File: src/rtl/sw_input_pkg.sv
// Shared register addresses, ID constant and read-FSM state type for the switch input port.
package sw_input_pkg;

    localparam logic [1:0] ADDR_STATE = 2'd0;
    localparam logic [1:0] ADDR_RISE  = 2'd1;
    localparam logic [1:0] ADDR_FALL  = 2'd2;
    localparam logic [1:0] ADDR_ID    = 2'd3;

    localparam logic [31:0] SW_ID = 32'h5357_0001;

    typedef enum logic [0:0] {
        IDLE = 1'b0,
        RESP = 1'b1
    } rd_state_t;

endpackage

File: src/rtl/sw_debounce_bit.sv
// One switch bit: 2-flop synchroniser, debounce counter, stable level and update pulses.
// A clean change reaches stable 2+DEBOUNCE_CYCLES cycles later; rise/fall pulse in the update cycle.
module sw_debounce_bit #(
    parameter int DEBOUNCE_CYCLES = 50000,
    parameter int CNT_W           = 16
) (
    input  logic CLK,
    input  logic RST,
    input  logic sw,
    output logic stable,
    output logic rise,
    output logic fall
);

    logic             sync_a;
    logic             sync_b;
    logic [CNT_W-1:0] cnt;
    logic             upd;

    // Accept the new level on the last cycle of an unbroken mismatch run.
    assign upd  = (sync_b != stable) && (cnt == CNT_W'(DEBOUNCE_CYCLES - 1));
    assign rise = upd & sync_b;
    assign fall = upd & ~sync_b;

    always_ff @(posedge CLK) begin
        if (!RST) begin
            sync_a <= 1'b0;
            sync_b <= 1'b0;
            stable <= 1'b0;
            cnt    <= '0;
        end else begin
            sync_a <= sw;
            sync_b <= sync_a;
            if (sync_b == stable) begin
                cnt <= '0;
            end else if (upd) begin
                stable <= sync_b;
                cnt    <= '0;
            end else begin
                cnt <= cnt + 1'b1;
            end
        end
    end

endmodule

File: src/rtl/sw_input_port.sv
// Slide-switch read port: debounced state plus sticky edge flags, read via req/ack (ack 2 cycles after req, one read per 2 cycles).
// Optional SW_INPUT_PORT_IRQ_EN adds sw_irq and turns address 3 into a fixed all-ones IRQ_MASK.
module sw_input_port
    import sw_input_pkg::*;
#(
    parameter int SW_W            = 4,
    parameter int DEBOUNCE_CYCLES = 50000,
    parameter int CNT_W           = 16
) (
    input  logic            CLK,
    input  logic            RST,
    input  logic [SW_W-1:0] SW,
    input  logic            rd_req,
    input  logic [1:0]      rd_addr,
    output logic            rd_ack,
    output logic [31:0]     rd_data
`ifdef SW_INPUT_PORT_IRQ_EN
    ,
    output logic            sw_irq
`endif
);

    logic [SW_W-1:0] stable;
    logic [SW_W-1:0] rise_p;
    logic [SW_W-1:0] fall_p;
    logic [SW_W-1:0] rise_q;
    logic [SW_W-1:0] fall_q;
    logic [SW_W-1:0] clr_rise;
    logic [SW_W-1:0] clr_fall;
    logic [31:0]     sel_data;
    logic [1:0]      addr_q;
    rd_state_t       state;

    for (genvar i = 0; i < SW_W; i++) begin : g_bit
        sw_debounce_bit #(
            .DEBOUNCE_CYCLES(DEBOUNCE_CYCLES),
            .CNT_W          (CNT_W)
        ) u_db (
            .CLK   (CLK),
            .RST   (RST),
            .sw    (SW[i]),
            .stable(stable[i]),
            .rise  (rise_p[i]),
            .fall  (fall_p[i])
        );
    end

    always_comb begin
        sel_data = '0;
        case (addr_q)
            ADDR_STATE: sel_data = 32'(stable);
            ADDR_RISE:  sel_data = 32'(rise_q);
            ADDR_FALL:  sel_data = 32'(fall_q);
`ifdef SW_INPUT_PORT_IRQ_EN
            default:    sel_data = 32'({SW_W{1'b1}});
`else
            default:    sel_data = SW_ID;
`endif
        endcase
    end

    // Only the bits handed out in this read are cleared; a same-cycle edge still wins.
    always_comb begin
        clr_rise = '0;
        clr_fall = '0;
        if (state == RESP) begin
            if (addr_q == ADDR_RISE) clr_rise = rise_q;
            if (addr_q == ADDR_FALL) clr_fall = fall_q;
        end
    end

    always_ff @(posedge CLK) begin
        if (!RST) begin
            rise_q <= '0;
            fall_q <= '0;
        end else begin
            rise_q <= (rise_q & ~clr_rise) | rise_p;
            fall_q <= (fall_q & ~clr_fall) | fall_p;
        end
    end

    always_ff @(posedge CLK) begin
        if (!RST) begin
            state   <= IDLE;
            addr_q  <= '0;
            rd_ack  <= 1'b0;
            rd_data <= '0;
        end else begin
            case (state)
                IDLE: begin
                    rd_ack  <= 1'b0;
                    rd_data <= '0;
                    if (rd_req) begin
                        addr_q <= rd_addr;
                        state  <= RESP;
                    end
                end
                default: begin
                    rd_ack  <= 1'b1;
                    rd_data <= sel_data;
                    state   <= IDLE;
                end
            endcase
        end
    end

`ifdef SW_INPUT_PORT_IRQ_EN
    always_ff @(posedge CLK) begin
        if (!RST) sw_irq <= 1'b0;
        else      sw_irq <= |(rise_q | fall_q);
    end
`endif

endmodule

File: config.mk
export PLATFORM = asap7
export DESIGN_NAME = sw_input_port
export DESIGN_NICKNAME = d
export VERILOG_FILES = /design/src/rtl/sw_input_pkg.sv /design/src/rtl/sw_debounce_bit.sv /design/src/rtl/sw_input_port.sv
export SDC_FILE = /design/constraint.sdc
export NUM_CORES = 1
export LEC_CHECK = 0
export ABC_AREA = 1
export BUFFER_PORTS_ARGS = -buffer_cell BUFx2_ASAP7_75t_R
export CAP_MARGIN = 10
export CELL_PAD_IN_SITES_DETAIL_PLACEMENT = 0
export CELL_PAD_IN_SITES_GLOBAL_PLACEMENT = 2
export CORE_AREA = 1 1 13 19.2
export CORNER = BC
export DETAILED_ROUTE_END_ITERATION = 12
export DIE_AREA = 0 0 14 20.2
export PLACE_DENSITY_LB_ADDON = 0.1
export SYNTH_ARGS = -nofsm -noshare
export SYNTH_HDL_FRONTEND = slang
export SYNTH_HIERARCHICAL = 1
export SYNTH_MINIMUM_KEEP_SIZE = 0
export SYNTH_SLANG_ARGS = --single-unit
File: constraint.sdc
# times in ps, capacitances in fF
create_clock -name CLK -period 260 [get_ports CLK]
set_clock_uncertainty 10 [all_clocks]
set_input_delay 13 -clock CLK [delete_from_list [all_inputs] [get_ports CLK]]
set_output_delay 13 -clock CLK [all_outputs]
set_load 1 [all_outputs]
**Word-level counts from Yosys, hierarchy flattened**

Index checks and enable logic that the tools add are counted.
Widths: inputs -> output; s select.

- Flip-flop bits (word level): 120
- Output and inout port bits: 33

- Add/subtract/negate cells: 4
- Muxes and demuxes: 7
- Reduce and logical (&&, ||, !) cells: 16
- Bitwise gates (word level): 24
- Equality and inequality tests: 14

Operators with widths:

| cell | number |
|---|---|
| $pmux 31 s3 | 1 |
| $add 16x1->16 const B | 4 |
| $eq 16x16->1 const B | 4 |
| $mux 4 | 4 |
| $reduce_and 2->1 | 6 |
| $reduce_or 3->1 | 4 |
| $not 1->1 | 10 |
| $and 1x1->1 | 8 |
| $and 4x4->4 | 2 |
| $not 4->4 | 2 |
| $or 4x4->4 | 2 |
| $eq 1x1->1 | 4 |
| $logic_and 1x1->1 | 4 |
| $ne 1x1->1 | 4 |
| $eq 2x1->1 const B | 1 |
| $eq 2x2->1 const B | 1 |
| $logic_not 2->1 | 1 |
| $mux 1 | 2 |
| $reduce_or 2->1 | 1 |

**Logic depth before layout (Yosys ltp)**

Gate-level depths: netlist (run 1).

- Word-level depth: 6
- Depth in mapped cells: 8

**Cells and area by module**

Netlist (run 1), hierarchy kept.

Modules (own cells, without submodules):

| module | seq. area each (µm²) | times used | area an instance (µm²) | cells each |
|---|---|---|---|---|
| sw_debounce_bit | 5.540 | 4 | 18.094 | 139 |
| sw_input_port | 4.957 | 1 | 14.274 | 128 |

**Worst setup path after synthesis (run 1)**

OpenSTA, ideal clock, no wires.

- Path type: register -> register
- Start point: reg g_bit[0].u_db.cnt[0]
- End point: reg g_bit[0].u_db.cnt[11]
- Period minus slack after synthesis: 189.1 ps
- Slack: 70.9 ps
- Required time: 234.7 ps
- Arrival time: 163.8 ps
- Cell stages (with the launch flop): 8
- Library setup time: 15.3 ps
- Buffers on the path: 1
- Cell sequence: DFFHQNx1 > NOR2x2 > NAND2x2 > INVx3 > NAND3x2 > OAI21x1 > BUFx12f > AOI21x1

- Word-level cells in the longest chain between the ends: 3
- Elaborated cells between the ends (all ways): 4
- Classes of those cells: add/sub: 1; eq/ne: 1; reduce/logical: 2

Ends and longest elaborated chain:

| item | RTL line | text |
|---|---|---|
| start, declared | sw_debounce_bit.sv:17 | `logic [CNT_W-1:0] cnt;` |
| start signal, assigned | sw_debounce_bit.sv:40 | `cnt <= cnt + 1'b1;` |
| branches (longest 3 deep; another with $add 16x1->16) | - |  |

Several ways; the timed one is not identified.
A chain may end at the register's enable or synchronous reset.

**Worst setup path in the final report (run 1)**

- Start point: reg g_bit[3].u_db.cnt[0]
- End point: reg g_bit[3].u_db.cnt[11]

- Word-level cells in the longest chain between the ends: 3
- Elaborated cells between the ends (all ways): 4
- Classes of those cells: add/sub: 1; eq/ne: 1; reduce/logical: 2

Ends and longest elaborated chain:

| item | RTL line |
|---|---|
| start, declared | sw_debounce_bit.sv:17 |
| start signal, assigned | sw_debounce_bit.sv:40 |
| branches (longest 3 deep; another with $add 16x1->16) | - |

Several ways; the timed one is not identified.

==> flow_summary.ini, run 1 <==
[drt]
drt_iter0_drc = 50
wire_per_inst_um = 1.44
via_count = 4686
postRouteAntennaNets = 0
drcViolationCount = 0
viasPerCell = 5.44
dr.pass1.iters = 3
wl_mm = 1.24

[clock_network]
cts_root_buf = BUFx4
cts_buffers = 9
path_clk_slew_ps = 21
clock_path_buffers = 2
clock_sinks = 93
htreeDepth = 3
insertion_delay_ps = 50
cts_tree = done

[setup_path]
r2r_cells = 7
worst-setup-path-type = flip-flop to flip-flop
arrival_ps = 234
cp.required_ps = 292
r2r_start = g_bit[3].u_db/cnt[0]
cp_max_fo = 10
cp_slowest_cell = DFFHQNx1
slowest_delay_ps = 50
path_depth = 7
cp-endpoint = g_bit[3].u_db/cnt[11]
worstPathCellList = NOR2x2 -> NAND2x2 -> INVx3 -> NAND3x2 -> OAI21x1 -> BUFx6f -> AOI21x1
crit_start = g_bit[3].u_db/cnt[0]
cp_top_family = simple AND/OR/NAND/NOR gates
cp-start-kind = flip-flop
crit_path_end_kind = flip-flop
cp_num_buf_inv = 2
r2r_slack_ps = 58
rr_endpoint = g_bit[3].u_db/cnt[11]

[placed_design]
io_buffers = 22
dp_hpwl_um = 989
gp_congestion = 0.518

[sta]
final-setup-viol-count = 0
period_share_pct = 77.6
rsz0062_at_grt = no
maxSlewViolCount = 0
hold_viol = 0
clock.fmax_mhz = 4950
tightest_slew_ps = 99.1
holdWs_ps = 9.65
finalCriticalPeriod_ps = 202
setup_tns_ps = 0
slew_headroom_pct = 69.0

[yosys]
synth_cell_types = 29
synth_warnings = 36
yosys.area.top_type_share_pct = 31.3
synth-seq-cells = 93
syn_area_per_cell_um2 = 0.127
synth_area_um2 = 86.6
yosysTopAreaCell = DFFHQNx1
seq_area_frac_synth_pct = 31.3
synth.area.top_cells = DFFHQNx1, NOR2x1, NAND3x1
synth_cells = 684

[floorplanning]
ios = 42
die_x_um = 14
coreArea_um2 = 216
die_area_um2 = 283
die_h_um = 20.2
row_count = 67
start_util_pct = 40.1

[cells_and_area]
diodes = 0
final_common_cell = NOR2x1
nets = 732
layout_common_cells = NOR2x1, INVx1, DFFHQNx1, BUFx2, NAND2x1
syn2layout_area_growth_pct = 7.02
drive_above_1_share_pct = 25.4

[status]
status = complete, no violations

[grt]
grt_overflow = 0
grtUsageTotal_pct = 5.82
grt_pass1_vias = 4836
grt_max_degree = 14
grt_first_pass_wirelength_mm = 2.14

[power]
vdd_drop_max_uv = 2720
p_seq_share_pct = 59.0
power.switching_uw = 222
p_per_area_mw_per_mm2 = 10000
p_total_uw = 929
internal-power_uw = 707
p_comb_share_pct = 5.8
netSwitchingFraction_pct = 23.9
power_frac_clock_pct = 35.2
power_leakage_uw = 0.0535

[min_path]
worstHoldPathType = input pin to flip-flop
holdCritStartpoint = SW[3]

[run]
drv_cap = 0
## worst min-delay path by stage
stage / end / slack (ps) / cells past startpoint
global route: g_bit[1].u_db/sync_a / 7 / 6
detailed placement: g_bit[1].u_db/sync_a / 17 / 2
global placement: g_bit[3].u_db/sync_a / 17 / 2
floorplan: addr_q[0] / 2 / 2
CTS: g_bit[3].u_db/sync_a / 8 / 6
finish: g_bit[3].u_db/sync_a / 10 / 6
## power groups by stage
stage               combinational [µW]  sequential, µW  clock, µW
finish                            53.9             548        327
CTS                               54.2             548        337
detailed placement                44.0             570          0
global route                      57.1             548        350
global placement                  43.7             570          0
floorplan                         50.6             565          0
## what timing repair did
action / in CTS / in global routing
resized for setup: 0 / 0
hold endpoints to repair: 24 / 0
setup buffers: 0 / 0
hold buffers: 31 / 0
## cell usage after synthesis
| cell type | count |
|---|---|
| NOR2x1 | 114 |
| INVx1 | 101 |
| DFFHQNx1 | 93 |
| NAND2x1 | 56 |
| NAND3x1 | 44 |
| AOI21x1 | 40 |
| OAI21x1 | 39 |
| BUFx2 | 35 |
| AND2x2 | 29 |
| XOR2x2 | 20 |
| NOR3x1 | 19 |
| XNOR2x2 | 16 |
| NOR2x2 | 13 |
| AND3x1 | 10 |
| INVx2 | 9 |
| BUFx6f | 6 |
| NAND2x2 | 6 |
| INVx3 | 5 |
| AO21x1 | 4 |
| BUFx12f | 4 |
| BUFx3 | 4 |
| INVx8 | 4 |
| NAND3x2 | 4 |
| XNOR2x1 | 4 |
| BUFx4f | 1 |
| INVx4 | 1 |
| INVx6 | 1 |
| OR2x2 | 1 |
| TIELOx1 | 1 |
## per-stage QoR
stage	utilization, %	instances	instance area, µm²	worst slack (ps)
finish	43.0	862	92.7	58.2
global route	43.0	862	92.7	48.2
CTS	43.0	862	92.7	57.6
detailed placement	41.1	815	88.8	55.3
global placement	41.1	815	88.8	57.1
floorplan	-	702	87.4	70.9
## flip-flops by register name, indices dropped and copies added, names as in the netlist
signal and cells:
state 1, g_bit.u_db/cnt 64, addr_q 2, rd_data 5, g_bit.u_db/sync_a 4, fall_q 4, g_bit.u_db/sync_b 4, rise_q 4
rd_ack 1, g_bit.u_db/stable 4
## layer usage
| layer | vias to the layer above | track usage [%] | routed length, µm |
|---|---|---|---|
| M7 | - | 0 | 0 |
| M6 | 0 | 0 | 0 |
| M5 | 0 | 2.31 | 47 |
| M4 | 42 | 1.46 | 35 |
| M3 | 73 | 12.5 | 658 |
| M2 | 2480 | 12.0 | 502 |
| M1 | 2091 | - | - |
## layout make-up
class / count / area (µm²)
tie cells: 19 / 0.831
well taps: 134 / 3.91
inverters: 121 / 6.09
repair buffers: 60 / 4.65
multi-input cells: 419 / 48.4
flip-flops and latches: 93 / 27.1
clock buffers: 16 / 1.68
fillers: 1125 / 123
## cell families (layout without fill, tap and decap cells)
kind of cell           Yosys count  count (layout)  synth area share, %
AND/OR/NAND/NOR                296             296                 37.4
buffers and inverters          171             197                 12.7
flip-flops                      93              93                 31.3
AO/OA/AOI/OAI                   83              83                 11.0
XOR/XNOR                        40              40                 7.47
other                            1              19               0.0505
## tightest hold or removal path: stages
cell    delay [ps]
BUFx2           10
BUFx2           12
BUFx2           12
BUFx2           12
AND2x2          12
BUFx2           12
No activity file was read; power rests on OpenSTA's default activity.
==> inputs of run 2 (changes only) <==
--- a/config.mk
+++ b/config.mk
@@ -10,10 +10,10 @@
 export CAP_MARGIN = 10
 export CELL_PAD_IN_SITES_DETAIL_PLACEMENT = 0
 export CELL_PAD_IN_SITES_GLOBAL_PLACEMENT = 2
-export CORE_AREA = 1 1 13 19.2
+export CORE_AREA = 1 1 13.6 20.1
 export CORNER = BC
 export DETAILED_ROUTE_END_ITERATION = 12
-export DIE_AREA = 0 0 14 20.2
+export DIE_AREA = 0 0 14.6 21.1
 export PLACE_DENSITY_LB_ADDON = 0.1
 export SYNTH_ARGS = -nofsm -noshare
 export SYNTH_HDL_FRONTEND = slang
==> constraint.sdc (replaced) <==
# times in ps, capacitances in fF
create_clock -name CLK -period 170 [get_ports CLK]
set_clock_uncertainty 10 [all_clocks]
set_input_delay 8.5 -clock CLK [delete_from_list [all_inputs] [get_ports CLK]]
set_output_delay 8.5 -clock CLK [all_outputs]
set_load 1 [all_outputs]
==> run 2 against run 1 <==
  * First-iteration DRC count grew 40%
  * Sequential power increased by 52%
  * Non-clock buffer count up 104
  * Global-route usage barely moved
  * Via count grew 9.3%
  * Worst setup slack got worse by 54 ps
  * Clock power is 82% higher
  * Critical endpoint is now g_bit[2].u_db/cnt[15]
  * Power up 64%
==> flow_summary.ini, run 2 (same netlist as run 1, synthesis figures left out) <==
[cells_and_area]
diodes = 0
layout_common_cells = NOR2x1, INVx1, BUFx3, DFFHQNx1, NAND2x1
nFillCells = 1271
sequential_cell_area_um2 = 27.2
regMostFlops = g_bit.u_db/cnt
largest_reg_flops = 64
final_common_cell = NOR2x1
nets = 836
syn2layout_area_growth_pct = 19.1
drive_above_1_share_pct = 36.1
multi_input_area_um2 = 48.7
largestRegisters = g_bit.u_db/cnt: 64 flops, rd_data: 5 flops

[clock_network]
clock_path_buffers = 2
cts_tree = done
cts_root_buf = BUFx4
cts_buffers = 9
path_clk_slew_ps = 21
clock_sinks = 93
htreeDepth = 3
insertion_delay_ps = 50

[drt]
drcViolationCount = 0
dr.pass1.iters = 3
wl_mm = 1.38
postRouteAntennaNets = 0
wire_per_inst_um = 1.42
via_count = 5124
viasPerCell = 5.27
drt_iter0_drc = 70

[setup_path]
cp_slowest_cell = DFFHQNx1
arrival_ps = 197
cp_num_buf_inv = 2
crit_path_end_kind = flip-flop
slowest_delay_ps = 45
cp-start-kind = flip-flop
worstPathCellList = XNOR2x1 -> INVx8 -> NAND3x2 -> OAI21x1 -> BUFx6f -> AOI21x1
cp_top_family = flip-flops
cp.required_ps = 201
worst-setup-path-type = flip-flop to flip-flop
cp_max_fo = 11

[placed_design]
gp_congestion = 0.558
dp_hpwl_mm = 1.11
io_buffers = 22
pre_cts_slack_ps = -1.50

[sta]
period_share_pct = 97.8
setup_tns_ps = 0
hold_viol = 0
maxSlewViolCount = 0
finalCriticalPeriod_ps = 166
setup_ws_ps = 3.68
slew_headroom_pct = 83.0
clock.fmax_mhz = 6010
rsz0062_at_grt = yes
tightest_slew_ps = 54.5
final-setup-viol-count = 0

[power]
p_per_area_mw_per_mm2 = 14800
p_seq_share_pct = 54.6
power_frac_clock_pct = 39.0
netSwitchingFraction_pct = 23.0
internal-power_uw = 1170
p_total_uw = 1530
p_comb_share_pct = 6.5
vdd_drop_max_uv = 5200
power.switching_uw = 351
power_leakage_uw = 0.0694

[min_path]
worstHoldPathType = input pin to flip-flop

[floorplanning]
coreArea_um2 = 237
row_count = 70
start_util_pct = 36.6
die_h_um = 21.1
ios = 42
die_x_um = 14.6
die_area_um2 = 308

[grt]
grt_first_pass_wirelength_mm = 2.33
grt_overflow = 0
grt_max_degree = 15
grtUsageTotal_pct = 5.85
grt_pass1_vias = 5248

[run]
drv_cap = 0

[status]
status = complete, no violations
-- run 2: changes by cell type in the layout (fill, tap and decap cells not counted), sizes merged --
cell  change
BUF     +103
INV       +1
-- run 2: layer usage --
metal  global-route usage, %  vias up  routed length, µm
M4                      1.42       42                 35
M2                      11.4     2701                523
M1                         -     2298                  -
M5                      2.12        0                 42
M6                         0        0                  0
M7                         0        -                  0
M3                      13.2       83                779
-- run 2: power by group through the flow --
stage	Clock (µW)	Combinational, µW	Sequential, µW
after global placement	0	81.2	866
after CTS	611	97.4	833
after floorplan	0	77.4	864
after global routing	635	104	833
final	595	98.5	833
after detailed placement	0	81.4	866
-- run 2: cell type report --
type	instances	share of cell area, %
clock buffers	15	1.98
clock inverters	1	0.0706
inverters	121	5.90
multi-input cells	419	47.2
flip-flops and latches	93	26.4
well taps	140	3.95
tie cells	19	0.805
repair buffers	164	13.7
-- run 2: worst paths after layout --
kind / cells past startpoint / to / slack [ps] / from
min: 5 / g_bit[3].u_db/sync_a / 5 / RST
max: 6 / g_bit[2].u_db/cnt[15] / 4 / g_bit[2].u_db/sync_b
min reg2reg: 1 / g_bit[0].u_db/sync_b / 21 / g_bit[0].u_db/sync_a
max reg2reg: 6 / g_bit[2].u_db/cnt[15] / 4 / g_bit[2].u_db/sync_b
-- run 2: what timing repair did --
| action | in CTS | in global routing |
|---|---|---|
| pin swaps | 2 | 9 |
| endpoints found under the hold margin | 28 | 0 |
| hold buffers | 31 | 0 |
| gates resized for setup | 0 | 8 |
| endpoints found under the setup margin | 3 | 58 |
| setup buffers | 2 | 18 |
-- run 2: metrics by stage --
stage          util [%]  area, µm²  cells  hold slack, ps
4_1_cts            42.8        101    954            2.39
5_1_grt            43.6        103    972            2.61
3_3_place_gp       40.9       96.9    905            12.4
2_1_floorplan         -       87.7    702           -2.75
3_5_place_dp       40.9       96.9    905            12.3
6_report           43.6        103    972            4.56
-- run 2: worst min-delay path, cell delays in order --
cell,delay [ps]
BUFx2,10
BUFx2,12
BUFx2,17
AND2x2,17
BUFx2,12
